$ cat config.mk
export PLATFORM = asap7
export DESIGN_NAME = cam_window_ctrl_flat
export DESIGN_NICKNAME = d
export VERILOG_FILES = /design/src/rtl/cam_pkg.sv /design/src/rtl/cam_window_ctrl_if.sv /design/src/rtl/cam_byte_pair.sv /design/src/rtl/cam_window_ctrl.sv /design/src/flat_wrapper.sv
export SDC_FILE = /design/constraint.sdc
export NUM_CORES = 1
export LEC_CHECK = 0
export BUFFER_PORTS_ARGS = -buffer_cell BUFx4_ASAP7_75t_R
export CORE_UTILIZATION = 40
export CORNER = WC
export DETAILED_ROUTE_END_ITERATION = 8
export GPL_ROUTABILITY_DRIVEN = 0
export PLACE_DENSITY_LB_ADDON = 0.3
export SLEW_MARGIN = 20
export SYNTH_ARGS = -nofsm -noshare
export SYNTH_HDL_FRONTEND = slang
export SYNTH_SLANG_ARGS = --single-unit
$ cat constraint.sdc
# times in ps, capacitances in fF
create_clock -name p_clock -period 710 [get_ports p_clock]
set_clock_uncertainty 5 [all_clocks]
set_input_delay 106.5 -clock p_clock [delete_from_list [all_inputs] [get_ports p_clock]]
set_output_delay 106.5 -clock p_clock [all_outputs]
set_load 2 [all_outputs]
$ cat src/rtl/cam_pkg.sv
`default_nettype none
// cam_pkg -- shared state encoding, pixel type and crop/decimation test for cam_window_ctrl (rev 1.0)
package cam_pkg;

    localparam int COL_W = 12;
    localparam int ROW_W = 12;

    typedef enum logic [2:0] {
        IDLE        = 3'd0,
        WAIT_VS     = 3'd1,
        FRAME_START = 3'd2,
        ACTIVE      = 3'd3,
        DONE        = 3'd4
    } cam_win_state_t;

    typedef logic [15:0] pix565_t;

    // Position lies in [lo,hi) and its offset from lo is a multiple of 2^shift.
    function automatic logic in_window(input logic [COL_W-1:0] pos,
                                       input logic [COL_W-1:0] lo,
                                       input logic [COL_W-1:0] hi,
                                       input int unsigned      shift);
        logic [COL_W-1:0] off;
        logic [COL_W-1:0] mask;
        off  = pos - lo;
        mask = (COL_W'(1) << shift) - COL_W'(1);
        return (pos >= lo) && (pos < hi) && ((off & mask) == '0);
    endfunction

endpackage
`default_nettype wire

$ cat src/rtl/cam_window_ctrl_if.sv
`default_nettype none
// cam_window_ctrl_if -- camera pins, arm controls and FIFO write port of the window sequencer (rev 1.0)
interface cam_window_ctrl_if;
    import cam_pkg::*;

    logic       start_en;
    logic       cont_read;
    logic       vsync;
    logic       href;
    logic [7:0] p_data;
    logic       fifo_full;
    logic       wr_en;
    pix565_t    wr_data;
    logic       busy;
    logic       frame_done;
    logic       overflow;
    logic [15:0] pix_cnt;

    modport master (
        output start_en, cont_read, vsync, href, p_data, fifo_full,
        input  wr_en, wr_data, busy, frame_done, overflow, pix_cnt
    );

    modport slave (
        input  start_en, cont_read, vsync, href, p_data, fifo_full,
        output wr_en, wr_data, busy, frame_done, overflow, pix_cnt
    );

endinterface
`default_nettype wire

$ cat src/rtl/cam_byte_pair.sv
`default_nettype none
// cam_byte_pair -- byte phase tracking and {first,second} RGB565 assembly (rev 1.0)
module cam_byte_pair
    import cam_pkg::*;
(
    input  wire logic       p_clock,
    input  wire logic       resetn,
    input  wire logic       byte_vld,
    input  wire logic       clr,
    input  wire logic [7:0] p_data,
    output logic            pix_vld,
    output pix565_t         pixel
);

    logic       phase_q, phase_d;
    logic [7:0] hi_q, hi_d;

    always_comb begin
        phase_d = phase_q;
        hi_d    = hi_q;
        if (clr) begin
            phase_d = 1'b0;
        end else if (byte_vld) begin
            phase_d = ~phase_q;
            if (!phase_q) hi_d = p_data;
        end
    end

    always_ff @(posedge p_clock or negedge resetn) begin
        if (!resetn) begin
            phase_q <= 1'b0;
            hi_q    <= 8'd0;
        end else begin
            phase_q <= phase_d;
            hi_q    <= hi_d;
        end
    end

    assign pix_vld = byte_vld & phase_q & ~clr;
    assign pixel   = {hi_q, p_data};

endmodule
`default_nettype wire

$ cat src/rtl/cam_window_ctrl.sv
`default_nettype none
// cam_window_ctrl -- arm/frame sequencer, ROI crop and 2^DEC_SHIFT decimation into the pixel FIFO (rev 1.0)
// Optional build macro CAM_WIN_TEST_PATTERN_EN replaces pixel data with {row,col} of each kept pixel.
module cam_window_ctrl
    import cam_pkg::*;
#(
    parameter int unsigned IMG_W     = 640,
    parameter int unsigned IMG_H     = 480,
    parameter int unsigned CROP_X0   = 80,
    parameter int unsigned CROP_Y0   = 0,
    parameter int unsigned CROP_W    = 480,
    parameter int unsigned CROP_H    = 480,
    parameter int unsigned DEC_SHIFT = 4
)(
    input wire logic         p_clock,
    input wire logic         resetn,
    cam_window_ctrl_if.slave bus
);

    localparam logic [COL_W-1:0] X_LO  = COL_W'(CROP_X0);
    localparam logic [COL_W-1:0] X_HI  = COL_W'(CROP_X0 + CROP_W);
    localparam logic [ROW_W-1:0] Y_LO  = ROW_W'(CROP_Y0);
    localparam logic [ROW_W-1:0] Y_HI  = ROW_W'(CROP_Y0 + CROP_H);
    localparam logic [COL_W-1:0] COL_M = COL_W'(IMG_W);
    localparam logic [ROW_W-1:0] ROW_M = ROW_W'(IMG_H);

    cam_win_state_t   state_q, state_d;
    logic             start_meta_q, start_meta_d, start_s_q, start_s_d;
    logic             href_prev_q, href_prev_d;
    logic [COL_W-1:0] col_q, col_d;
    logic [ROW_W-1:0] row_q, row_d;
    logic             wr_en_q, wr_en_d;
    pix565_t          wr_data_q, wr_data_d;
    logic             frame_done_q, frame_done_d;
    logic             overflow_q, overflow_d;
    logic [15:0]      pix_cnt_q, pix_cnt_d;

    logic    busy, arm, active, frame_end, restart;
    logic    href_fall, byte_vld, line_clr, pix_vld, keep;
    pix565_t pixel, new_word;

    // State register
    always_ff @(posedge p_clock or negedge resetn) begin
        if (!resetn) state_q <= IDLE;
        else         state_q <= state_d;
    end

    // Next state
    always_comb begin
        state_d = state_q;
        case (state_q)
            IDLE:        if (start_s_q) state_d = WAIT_VS;
            WAIT_VS:     if (!start_s_q) state_d = IDLE;
                         else if (bus.vsync) state_d = FRAME_START;
            FRAME_START: if (!start_s_q) state_d = IDLE;
                         else if (!bus.vsync) state_d = ACTIVE;
            ACTIVE:      if (bus.vsync) state_d = (bus.cont_read && start_s_q) ? FRAME_START : DONE;
            DONE:        if (!start_s_q) state_d = IDLE;
            default:     state_d = IDLE;
        endcase
    end

    // FSM outputs
    always_comb begin
        busy      = (state_q != IDLE);
        arm       = (state_q == IDLE) && start_s_q;
        active    = (state_q == ACTIVE);
        frame_end = active && bus.vsync;
        restart   = frame_end && bus.cont_read && start_s_q;
    end

    assign href_fall = href_prev_q & ~bus.href;
    assign byte_vld  = active & bus.href & ~bus.vsync;
    assign line_clr  = ~active | bus.vsync | href_fall;

    cam_byte_pair u_byte_pair (
        .p_clock  (p_clock),
        .resetn   (resetn),
        .byte_vld (byte_vld),
        .clr      (line_clr),
        .p_data   (bus.p_data),
        .pix_vld  (pix_vld),
        .pixel    (pixel)
    );

    assign keep = pix_vld && in_window(col_q, X_LO, X_HI, DEC_SHIFT)
                          && in_window(row_q, Y_LO, Y_HI, DEC_SHIFT);

`ifdef CAM_WIN_TEST_PATTERN_EN
    assign new_word = {row_q[7:0], col_q[7:0]};
`else
    assign new_word = pixel;
`endif

    always_comb begin
        start_meta_d = bus.start_en;
        start_s_d    = start_meta_q;
        href_prev_d  = bus.href;
        col_d        = col_q;
        row_d        = row_q;
        if (!active) begin
            col_d = '0;
            row_d = '0;
        end else if (href_fall) begin
            col_d = '0;
            if (row_q != ROW_M) row_d = row_q + ROW_W'(1);
        end else if (pix_vld && (col_q != COL_M)) begin
            col_d = col_q + COL_W'(1);
        end
        wr_en_d      = keep & ~bus.fifo_full;
        wr_data_d    = wr_en_d ? new_word : wr_data_q;
        frame_done_d = frame_end;
        overflow_d   = arm ? 1'b0 : (overflow_q | (keep & bus.fifo_full));
        pix_cnt_d    = (arm || restart) ? 16'd0 : (pix_cnt_q + {15'd0, wr_en_d});
    end

    always_ff @(posedge p_clock or negedge resetn) begin
        if (!resetn) begin
            start_meta_q <= 1'b0;
            start_s_q    <= 1'b0;
            href_prev_q  <= 1'b0;
            col_q        <= '0;
            row_q        <= '0;
            wr_en_q      <= 1'b0;
            wr_data_q    <= '0;
            frame_done_q <= 1'b0;
            overflow_q   <= 1'b0;
            pix_cnt_q    <= 16'd0;
        end else begin
            start_meta_q <= start_meta_d;
            start_s_q    <= start_s_d;
            href_prev_q  <= href_prev_d;
            col_q        <= col_d;
            row_q        <= row_d;
            wr_en_q      <= wr_en_d;
            wr_data_q    <= wr_data_d;
            frame_done_q <= frame_done_d;
            overflow_q   <= overflow_d;
            pix_cnt_q    <= pix_cnt_d;
        end
    end

    assign bus.busy       = busy;
    assign bus.wr_en      = wr_en_q;
    assign bus.wr_data    = wr_data_q;
    assign bus.frame_done = frame_done_q;
    assign bus.overflow   = overflow_q;
    assign bus.pix_cnt    = pix_cnt_q;

endmodule
`default_nettype wire
$ cat src/flat_wrapper.sv
// flat-port wrapper written by rule: the top's interface ports become plain ports
module cam_window_ctrl_flat import cam_pkg::*;
#(
    parameter int unsigned IMG_W     = 640,
    parameter int unsigned IMG_H     = 480,
    parameter int unsigned CROP_X0   = 80,
    parameter int unsigned CROP_Y0   = 0,
    parameter int unsigned CROP_W    = 480,
    parameter int unsigned CROP_H    = 480,
    parameter int unsigned DEC_SHIFT = 4
)
  (p_clock, resetn, bus_start_en, bus_cont_read, bus_vsync, bus_href, bus_p_data, bus_fifo_full, bus_wr_en, bus_wr_data, bus_busy, bus_frame_done, bus_overflow, bus_pix_cnt);
  cam_window_ctrl_if bus_i ();
  input wire logic p_clock;
  input wire logic resetn;
  input wire logic [$bits(bus_i.start_en)-1:0] bus_start_en;
  input wire logic [$bits(bus_i.cont_read)-1:0] bus_cont_read;
  input wire logic [$bits(bus_i.vsync)-1:0] bus_vsync;
  input wire logic [$bits(bus_i.href)-1:0] bus_href;
  input wire logic [$bits(bus_i.p_data)-1:0] bus_p_data;
  input wire logic [$bits(bus_i.fifo_full)-1:0] bus_fifo_full;
  output wire logic [$bits(bus_i.wr_en)-1:0] bus_wr_en;
  output wire logic [$bits(bus_i.wr_data)-1:0] bus_wr_data;
  output wire logic [$bits(bus_i.busy)-1:0] bus_busy;
  output wire logic [$bits(bus_i.frame_done)-1:0] bus_frame_done;
  output wire logic [$bits(bus_i.overflow)-1:0] bus_overflow;
  output wire logic [$bits(bus_i.pix_cnt)-1:0] bus_pix_cnt;
  assign bus_i.start_en = bus_start_en;
  assign bus_i.cont_read = bus_cont_read;
  assign bus_i.vsync = bus_vsync;
  assign bus_i.href = bus_href;
  assign bus_i.p_data = bus_p_data;
  assign bus_i.fifo_full = bus_fifo_full;
  assign bus_wr_en = bus_i.wr_en;
  assign bus_wr_data = bus_i.wr_data;
  assign bus_busy = bus_i.busy;
  assign bus_frame_done = bus_i.frame_done;
  assign bus_overflow = bus_i.overflow;
  assign bus_pix_cnt = bus_i.pix_cnt;
  cam_window_ctrl #(.IMG_W(IMG_W), .IMG_H(IMG_H), .CROP_X0(CROP_X0), .CROP_Y0(CROP_Y0), .CROP_W(CROP_W), .CROP_H(CROP_H), .DEC_SHIFT(DEC_SHIFT)) u_core (.p_clock(p_clock), .resetn(resetn), .bus(bus_i));
endmodule
==> summary.md, run 1 <==
| Metric | Value |
|---|---|
| Critical path type | reg -> reg |
| Mapped Area | between 50 and 60 sq um |
| Post-synth top cells | 74 x DFFASRHQNx1, 53 x INVx1, 33 x NAND2x1 |
| Tmin final | approximately 620 ps |
| Worst Setup End Kind | flop |
| Ys flop type | DFFASRHQNx1 |
| P&R area growth vs syn | 20.0% |
| Placed insts | 565 |
| Maximum clock frequency | between 1.5 and 2 GHz |
| DR pass1 iterations | 2 |
| # rows | 43 |
| Critical path arrival | ~700 ps |
| Max Cap Viol | 0 |
| Synth area leader | DFFASRHQNx1 |
| Status | finished clean |
| Worst hold start | bus_start_en |
| Post-placement cell area | between 60 and 70 sq um |
| Share of cells above drive strength 1 | a little under a third |
| Ports | 51 |
| Crit path required time | between 700 and 800 ps |
| Mean number of vias per cell | 6.20 |
| Top cell by count, worst path | OR5x1 |
| Routed WL | roughly 910 microns |
| Register area share after synthesis | between 50% and 60% |
| Hold Crit Class | in -> reg |
| Core area | 135 sq um |
| Overall routing resource usage | just over 6% |
| Residual antenna-violating net count after detailed routing | 0 |
| Avg WL per Cell | 1.58 microns |
| Relative slew slack | between 30% and 40% |
| Overflow after GRT | 0 |
| Pin count of the biggest net entering global routing | 56 |
| Hold Buf Count CTS | 0 |
| Crit path launch | u_core.state_q[1] |
| CTS tree | done |
| Diodes inserted | 0 |
| Max Slew Vio Count | 0 |
| CTS Buf Count | 9 |
| Initial Utilization | slightly above 40% |
| Die Width | ~14 microns |
| Synth top area cells | DFFASRHQNx1 51%, NAND2x1 5.3%, OA21x2 4.8% |
| Crit Path Max Fanout | 14 |
| RSZ-0062 raised after global routing | false |
| Origin of the critical flop-to-flop path | u_core.state_q[1] |
| CTS max path bufs | 2 |
| Mean Syn Cell Area | 0.147 sq um |
| Peak supply drop | 0.971 mV |
| Power per cell area | between 2000 and 3000 nW/um^2 |
| Final setup TNS | 0 ps |
| Final instance area | 65.9 sq um |
| Post-synth ARST share | 100% |
| Crit-path slowest cell | DFFASRHQNx1 |
| Worst-Margin Slew | 222 ps |
| Die area | between 150 and 200 sq um |
| Seq cells post-synth | 74 |
| Critical path, cell by cell | OR2x2 -> OR5x1 -> OR5x1 -> BUFx2 -> OR5x1 -> OA211x2 -> AO21x1 |
| Nets@finish | between 500 and 600 |
| Post-CTS Setup Repair Bufs | 0 |
| Library cells used by synthesis | 31 |
| Period utilisation layout | between 80 and 90% |
| Max incr delay on CP | around 130 ps |
| Crit start category | flop |
| Clock sinks | 74 |
| Chip height | around 14 microns |
| Post-DP HPWL | around 660 microns |
| Root Buffer | BUFx4 |
| Remaining DRCs | 0 |
| Most frequent cell after synthesis | DFFASRHQNx1 |
| Pre-CTS WS | around 100 ps |
| Via count | roughly 3600 |
| First-pass GRT wire length | 1.52 mm |
| I/O Buffers | 50 |
| Final Hold Viols | 0 |
| Non-Filler Instances | 579 |
| H-tree levels | 3 |
| Leakage power | around 760 nW |
| Post-CTS resize count | 0 |
| Vias in the first global route | between 3000 and 4000 |
| Initial drt markers | 36 |
| Top cell type's share of synthesized area | between 50 and 60% |
| Hold WS | approximately 21 ps |
| PnR worst setup slack | around 93 ps |
| Clock transition at the registers of the reported paths | approximately 34 ps |
| Syn. warnings | 1 |
| Clk Latency, worst-skew pair | about 91 ps |
| Post-Syn Instances | about 370 |
| Final setup vio count | 0 |
## path summary, 6_finish.rpt
path	endpoint	slack [ps]	cells past startpoint
setup reg to reg	u_core.bus.pix_cnt[15]	93	7
max in group asynchronous	u_core.col_q[7]	476	2
setup / recovery	u_core.bus.pix_cnt[15]	93	7
min in group asynchronous	u_core.bus.pix_cnt[9]	44	1
hold reg to reg	u_core.start_s_q	64	1
hold / removal	u_core.start_meta_q	21	1
## where the power goes
group          switching [mW]  internal [mW]  leakage [nW]
clock network          0.0313         0.0323          29.0
logic                  0.0168         0.0164           583
registers             0.00699         0.0719           146
total                  0.0550          0.121           758
## cell type report
class	instances	area [sq um]
flip-flops and latches	74	28.1
multi-input cells	225	22.8
repair buffers	52	5.25
fillers	680	69.5
well taps	86	2.51
clock inverters	1	0.0875
inverters	54	2.41
clock buffers	13	1.57
tie cells	74	3.24
## state kept, by name, summed over array words and instances (netlist names)
| signal | cells |
|---|---|
| u_core.bus.wr_data | 16 |
| u_core.start_s_q | 1 |
| u_core.row_q | 12 |
| u_core.bus.overflow | 1 |
| u_core.u_byte_pair.phase_q | 1 |
| u_core.bus.wr_en | 1 |
| u_core.col_q | 12 |
| u_core.bus.pix_cnt | 16 |
| u_core.start_meta_q | 1 |
| u_core.state_q | 3 |
| u_core.href_prev_q | 1 |
| u_core.bus.frame_done | 1 |
| u_core.u_byte_pair.hi_q | 8 |
## cells in the final DEF (no fill, tap or decap), types with 2 or more instances in the layout
cell / n
AND2x2: 29
AND3x1: 18
AND4x1: 4
AO21x1: 14
AO32x1: 2
AOI21x1: 3
BUFx10: 2
BUFx2: 3
BUFx4: 59
DFFASRHQNx1: 74
INVx1: 53
INVx4: 2
NAND2x1: 33
NOR2x1: 6
OA211x2: 7
OA21x2: 26
OAI21x1: 7
OR2x2: 10
OR3x1: 20
OR4x1: 13
OR5x1: 10
TIEHIx1: 74
XNOR2x1: 2
XNOR2x2: 9
XOR2x2: 7
## layer usage
metal | part of all wire, % | global-route usage (%) | vias up | wire, microns
M1 | - | - | 1385 | -
M2 | 43 | 14.4 | 1990 | 391
M3 | 47 | 11.4 | 179 | 433
M4 | 6.2 | 1.71 | 36 | 57
M5 | 3.4 | 2.54 | 0 | 31
M6 | 0 | 0 | 0 | 0
M7 | 0 | 0 | - | 0
## logic make-up (layout without fill, tap and decap cells)
| kind of cell | Yosys count | count (layout) | share of synthesized area [%] |
|---|---|---|---|
| other cells | 1 | 74 | 0.0796 |
| flops | 74 | 74 | 51.1 |
| xor+xnor | 18 | 18 | 5.31 |
| simple gates | 146 | 146 | 24.6 |
| compound gates | 61 | 61 | 11.7 |
| buf+inv | 74 | 120 | 7.30 |
## worst max-delay path: cells and delay by family (launching register included)
kind / cells / cell delay (ps)
AOI/OAI and AO/OA: 2 / 99
buffers and inverters: 1 / 58
DFF: 1 / 130
and+or+nand+nor: 4 / 316
## per-stage QoR
step           utilization (%)  power (mW)
2_1_floorplan                -       0.106
3_3_place_gp              47.5       0.114
3_5_place_dp              47.5       0.114
4_1_cts                   48.7       0.178
5_1_grt                   48.7       0.183
6_report                  48.7       0.176
No activity file was read; power rests on OpenSTA's default activity.
==> inputs of run 2 (changes only) <==
--- a/config.mk
+++ b/config.mk
@@ -6,6 +6,7 @@
 export NUM_CORES = 1
 export LEC_CHECK = 0
 export BUFFER_PORTS_ARGS = -buffer_cell BUFx4_ASAP7_75t_R
+export CORE_MARGIN = 2.5
 export CORE_UTILIZATION = 40
 export CORNER = WC
 export DETAILED_ROUTE_END_ITERATION = 8
==> run 2 against run 1 <==
Against the previous run:
- total power shrank 2.0%
- largest power group unchanged
- hold slack worse by 5.6 ps
- count of clock-buffer cells in the layout shrank 4
- design area fell by 0.22%
- fmax fell by 0.37%
- critical endpoint is now u_core.bus.pix_cnt[6]
==> summary.md, run 2 (same netlist as run 1, synthesis figures left out) <==
| Metric | Value |
|---|---|
| Critical path type | reg -> reg |
| Share of cells above drive strength 1 | 31.7% (+0.28 points) |
| Nets@finish | 505 (unchanged) |
| Final Util | 49.7% (+1.0 points) |
| Period utilisation layout | 87.2% (+0.32 points) |
| I/O Buffers | 50 (unchanged) |
| Initial Utilization | 41.5% (+0.97 points) |
| Relative slew slack | 29.6% (-0.96 points) |
| Leakage power | 755 nW (-0.42%) |
| Mean number of vias per cell | 6.28 (+1.2%) |
| Non-Filler Instances | 579 (unchanged) |
| Sw Ratio | 35.7% (+4.5 points) |
| Hold WS | 15.3 ps (-5.60 ps) |
| Hold Buf Count CTS | 0 (unchanged) |
| Post-DP HPWL | 758 microns (+15%) |
| Overflow after GRT | 0 (unchanged) |
| Crit Path Max Fanout | 9 (-5) |
| Root Buffer | BUFx4 |
| Cells on Worst Hold Path | 1 (unchanged) |
| Crit path required time | 771 ps (-20 ps) |
| Flop pwr share | 45.6% (+0.8 points) |
| RSZ-0062 raised after global routing | false |
| Tmin final | 619 ps (+2.27 ps) |
| Post-CTS Setup Repair Bufs | 0 (unchanged) |
| Via count | 3634 (+1.2%) |
| Chip height | 16.7 microns (+22%) |
| Post-placement cell area | 64.2 sq um (about the same) |
| Crit start category | flop |
| Path depth of the worst reg2reg path | 7 (unchanged) |
| Final setup TNS | 0 ps (unchanged) |
| Final setup vio count | 0 (unchanged) |
| # rows | 42 (-2.3%) |
| Vias in the first global route | 3249 (+0.68%) |
| Most frequent cells in the layout | 74 x DFFASRHQNx1, 74 x TIEHIx1, 59 x BUFx4 |
| Status | finished clean |
| Worst Setup End Kind | flop |
| Hold Crit Class | in -> reg |
| Clk Latency, worst-skew pair | 94 ps (+3 ps) |
| Worst-Margin Slew | 225 ps (+3.06 ps) |
| Max Cap Viol | 0 (unchanged) |
| Sw Pwr | 61.6 uW (+12%) |
| P&R area growth vs syn | 19.8% |
| Critical path arrival | 680 ps (-18 ps) |
| Placed insts | 563 (-0.35%) |
| Routed WL | 1.02 mm (+11%) |
| Power share of the clock group | 34.7% (-1.4 points) |
| Pre-CTS WS | 99.1 ps (-1.61 ps) |
| Remaining DRCs | 0 (unchanged) |
| Maximum clock frequency | 1.62 GHz (-0.37%) |
| Final Hold Viols | 0 (unchanged) |
| DR pass1 iterations | 4 (+2) |
| Combinational power share | 19.7% (+0.6 points) |
| Post-CTS resize count | 0 (unchanged) |
| CTS tree | done |
| H-tree levels | 3 (unchanged) |
| CTS Buf Count | 9 (unchanged) |
| Pin count of the biggest net entering global routing | 54 (-3.6%) |
| Ports | 51 (unchanged) |
| P_int | 110 uW (-8.4%) |
| Clock transition at the registers of the reported paths | 38 ps (+4 ps) |
| Die Width | 16.7 microns (+22%) |
| Die area | 279 sq um (+49%) |
| Final instance area | 65.8 sq um (-0.22%) |
| First-pass GRT wire length | 1.62 mm (+6.9%) |
| PnR worst setup slack | 91.2 ps (-2.27 ps) |
| CTS max path bufs | 2 (unchanged) |
| Residual antenna-violating net count after detailed routing | 0 (unchanged) |
| Max Slew Vio Count | 0 (unchanged) |
| Pwr Total | 173 uW (-2.0%) |
| Overall routing resource usage | 4.42% (-1.7 points) |
| Avg WL per Cell | 1.75 microns (+11%) |
| Diodes inserted | 0 (unchanged) |
| Power per cell area | 2630 nW/um^2 (-1.8%) |
| Clock sinks | 74 (unchanged) |
| Core area | 132 sq um (-2.3%) |
| Peak supply drop | 1.00 mV (+2.9%) |
| Initial drt markers | 113 (+210%) |
run 2: cell count changes in the layout (fill, tap and decap cells not counted), sizes merged:
cell  previous run  this run
INV             55        61
BUF             65        61
run 2: power by group through the flow:
stage | registers, mW | clock network [mW] | logic [mW]
floorplan | 0.0801 | 0 | 0.0261
global placement | 0.0807 | 0 | 0.0336
detailed placement | 0.0808 | 0 | 0.0339
CTS | 0.0789 | 0.0612 | 0.0341
global route | 0.0793 | 0.0649 | 0.0360
finish | 0.0788 | 0.0600 | 0.0340
run 2: worst paths after layout:
| kind | startpoint | to | slack [ps] |
|---|---|---|---|
| worst max-delay path | u_core.state_q[1] | u_core.bus.pix_cnt[6] | 91 |
| worst min-delay path | bus_start_en | u_core.start_meta_q | 15 |
| worst max register to register | u_core.state_q[1] | u_core.bus.pix_cnt[6] | 91 |
| worst min register to register | u_core.start_meta_q | u_core.start_s_q | 64 |
| max in group asynchronous | resetn | u_core.bus.wr_data[2] | 476 |
| min in group asynchronous | resetn | u_core.bus.pix_cnt[15] | 35 |
run 2: metal layers:
metal	part of all wire [%]	vias to the layer above	wire [microns]	GRT usage, %
M1	-	1386	-	-
M2	41	2015	412	9.92
M3	48	189	486	8.52
M4	7.9	44	80	1.49
M5	3.5	0	36	1.62
M6	0	0	0	0
M7	0	-	0	0
run 2: cell type report:
type / count / area, sq um
Fill cell: 682 / 66.5
Sequential cell: 74 / 28.1
Multi-Input combinational cell: 225 / 22.8
Timing Repair Buffer: 52 / 5.25
Tie cell: 74 / 3.24
Tap cell: 84 / 2.45
Inverter: 54 / 2.41
Clock buffer: 9 / 0.919
Clock inverter: 7 / 0.656
run 2: critical path, stage by stage, from the launching register on:
cell,delay (ps)
DFFASRHQNx1,131
OR2x2,49
OR5x1,92
OR5x1,99
BUFx2,62
OR5x1,77
XNOR2x2,46
AND2x2,28
==> inputs of run 3 (changes only) <==
==> constraint.sdc (replaced) <==
# times in ps, capacitances in fF
create_clock -name p_clock -period 620 [get_ports p_clock]
set_clock_uncertainty 5 [all_clocks]
set_input_delay 93 -clock p_clock [delete_from_list [all_inputs] [get_ports p_clock]]
set_output_delay 93 -clock p_clock [all_outputs]
set_load 2 [all_outputs]
==> run 3 against run 2 <==
Against the previous run:
- routed wire length up 1.4%
- critical path depth unchanged
- clock power up 24%
- sequential share of layout area down 0.46 points
- sequential cell count unchanged
- design area up 1.1%
- total power up 19%
==> summary.md, run 3 (same netlist as run 1, synthesis figures left out) <==
| Metric | Value |
|---|---|
| Status | finished clean |
| Hold Crit Class | in -> reg |
| Crit start category | flop |
| # rows | 42 (unchanged) |
| Critical path, cell by cell | OR2x2 -> OR5x1 -> OR5x1 -> OR2x2 -> INVx4 -> XNOR2x2 -> AND2x2 |
| Nets@finish | 512 (+1.4%) |
| Worst setup path end | u_core.bus.pix_cnt[0] |
| Vias in the first global route | 3248 (-0.031%) |
| Crit path launch | u_core.state_q[0] |
| Post-DP HPWL | 778 microns (+2.7%) |
| Layout fillers | 690 (+1.2%) |
| Leakage power | 768 nW (+1.8%) |
| Period utilisation layout | 92.7% (+5.5 points) |
| Die Width | 16.7 microns (unchanged) |
| Die area | 279 sq um (unchanged) |
| Post-CTS Setup Repair Bufs | 0 (unchanged) |
| R2r setup slk | 45 ps (-46 ps) |
| Path depth of the worst reg2reg path | 7 (unchanged) |
| Origin of the critical flop-to-flop path | u_core.state_q[0] |
| Final setup vio count | 0 (unchanged) |
| Worst-Margin Slew | 233 ps (+8.06 ps) |
| Clock transition at the registers of the reported paths | 32 ps (-6 ps) |
| Share of cells above drive strength 1 | 32.7% (+0.95 points) |
| Pwr Total | 205 uW (+19%) |
| Worst Setup End Kind | flop |
| Critical path arrival | 632 ps (-47 ps) |
| Residual antenna-violating net count after detailed routing | 0 (unchanged) |
| Relative slew slack | 27.1% (-2.5 points) |
| Crit-path slowest cell | OR5x1 |
| First-pass GRT wire length | 1.66 mm (+2.2%) |
| Pin count of the biggest net entering global routing | 60 (+11%) |
| Final Hold Viols | 0 (unchanged) |
| CTS max path bufs | 2 (unchanged) |
| Tmin final | 575 ps (-44.1 ps) |
| Mean number of vias per cell | 6.13 (-2.3%) |
| DR pass1 iterations | 5 (+1) |
| M3 wire len | 484 microns (-0.41%) |
| Routed WL | 1.03 mm (+1.4%) |
| Avg WL per Cell | 1.76 microns (+0.17%) |
| Root Buffer | BUFx4 |
| Crit Path Max Fanout | 26 (+17) |
| Max incr delay on CP | 100 ps (-31 ps) |
| Peak supply drop | 1.20 mV (+20%) |
| Maximum clock frequency | 1.74 GHz (+7.7%) |
| Core area | 132 sq um (unchanged) |
| Overall routing resource usage | 4.56% (+0.14 points) |
| Remaining DRCs | 0 (unchanged) |
| Post-placement cell area | 64.7 sq um (+0.70%) |
| Clock sinks | 74 (unchanged) |
| H-tree levels | 3 (unchanged) |
| Non-Filler Instances | 586 (+1.2%) |
| Power per cell area | 3080 nW/um^2 (+17%) |
| P&R area growth vs syn | 21.1% |
| Via count | 3594 (-1.1%) |
| Max Slew Vio Count | 0 (unchanged) |
| Final setup TNS | 0 ps (unchanged) |
| Critical path type | reg -> reg |
| Ports | 51 (unchanged) |
| Most frequent cells in the layout | 74 x DFFASRHQNx1, 74 x TIEHIx1, 59 x BUFx4 |
| R2r endpoint | u_core.bus.pix_cnt[0] |
| Clk Latency, worst-skew pair | 91 ps (-3 ps) |
| Initial drt markers | 84 (-26%) |
| Final Util | 50.3% (+0.54 points) |
| Diodes inserted | 0 (unchanged) |
| Chip height | 16.7 microns (unchanged) |
| Final instance area | 66.5 sq um (+1.1%) |
| Placed insts | 569 (+1.1%) |
| DRT M2 WL | 430 microns (+4.4%) |
| Overflow after GRT | 0 (unchanged) |
| RSZ-0062 raised after global routing | false |
| Crit path required time | 678 ps (-93 ps) |
| M4 wire length | 69 microns (-14%) |
| I/O Buffers | 50 (unchanged) |
| Initial Utilization | 41.5% (unchanged) |
| CTS Buf Count | 9 (unchanged) |
| CTS tree | done |
| Max Cap Viol | 0 (unchanged) |
run 3: cell types whose count changed in the layout (fill, tap and decap cells not counted):
| cell | delta |
|---|---|
| BUFx2 | +9 |
| BUFx8 | +2 |
| INVx4 | -2 |
| INVx6 | -2 |
| BUFx10 | +1 |
| BUFx3 | +1 |
| INVx3 | -1 |
| INVx5 | -1 |
run 3: where the power goes:
part           total, mW  switching [mW]  internal, mW
registers         0.0891         0.00668        0.0823
logic             0.0417          0.0214        0.0197
clock network     0.0742          0.0359        0.0383
run 3: how the worst min path moves through the flow:
stage          depth (start not counted)           startpoint               endpoint  slack (ps)
4_1_cts                                1         bus_start_en    u_core.start_meta_q           1
2_1_floorplan                          0               resetn  u_core.bus.frame_done          60
3_3_place_gp                           1  u_core.start_meta_q       u_core.start_s_q          65
6_report                               1             bus_href     u_core.href_prev_q          11
5_1_grt                                1             bus_href     u_core.href_prev_q           1
3_5_place_dp                           1  u_core.start_meta_q       u_core.start_s_q          65
run 3: worst max-delay path: cells and delay by family (launching register included):
family	cells	cell delay, ps
simple gates	5	336
flops	1	95
xor+xnor	1	52
buf+inv	1	52
run 3: layer usage:
layer  vias up  track usage [%]  part of all wire [%]
M6           0                0                  0.39
M7           -                0                     0
M3         150             8.42                    47
M2        1998             10.4                    42
M5           4             1.79                   4.0
M1        1400                -                     -
M4          42             1.70                   6.7
run 3: layout make-up:
class,count,area [sq um],share of cell area [%]
Timing Repair Buffer,59,5.77,8.68
Multi-Input combinational cell,225,22.8,34.3
Clock buffer,15,1.69,2.54
Tap cell,84,2.45,3.68
Clock inverter,1,0.0729,0.110
Inverter,54,2.41,3.62
Sequential cell,74,28.1,42.2
Tie cell,74,3.24,4.87
run 3: what timing repair did:
action,in CTS,in global routing
hold buffers,0,1
hold endpoints to repair,0,1
setup endpoints to repair,0,0
gates resized for setup,0,0
run 3: through the flow:
stage          worst slack (ps)  hold slack (ps)
2_1_floorplan              61.3             59.8
3_3_place_gp               42.0             64.9
3_5_place_dp               37.6             65.0
4_1_cts                    43.9             1.49
5_1_grt                    24.2             1.19
6_report                   45.3             10.8
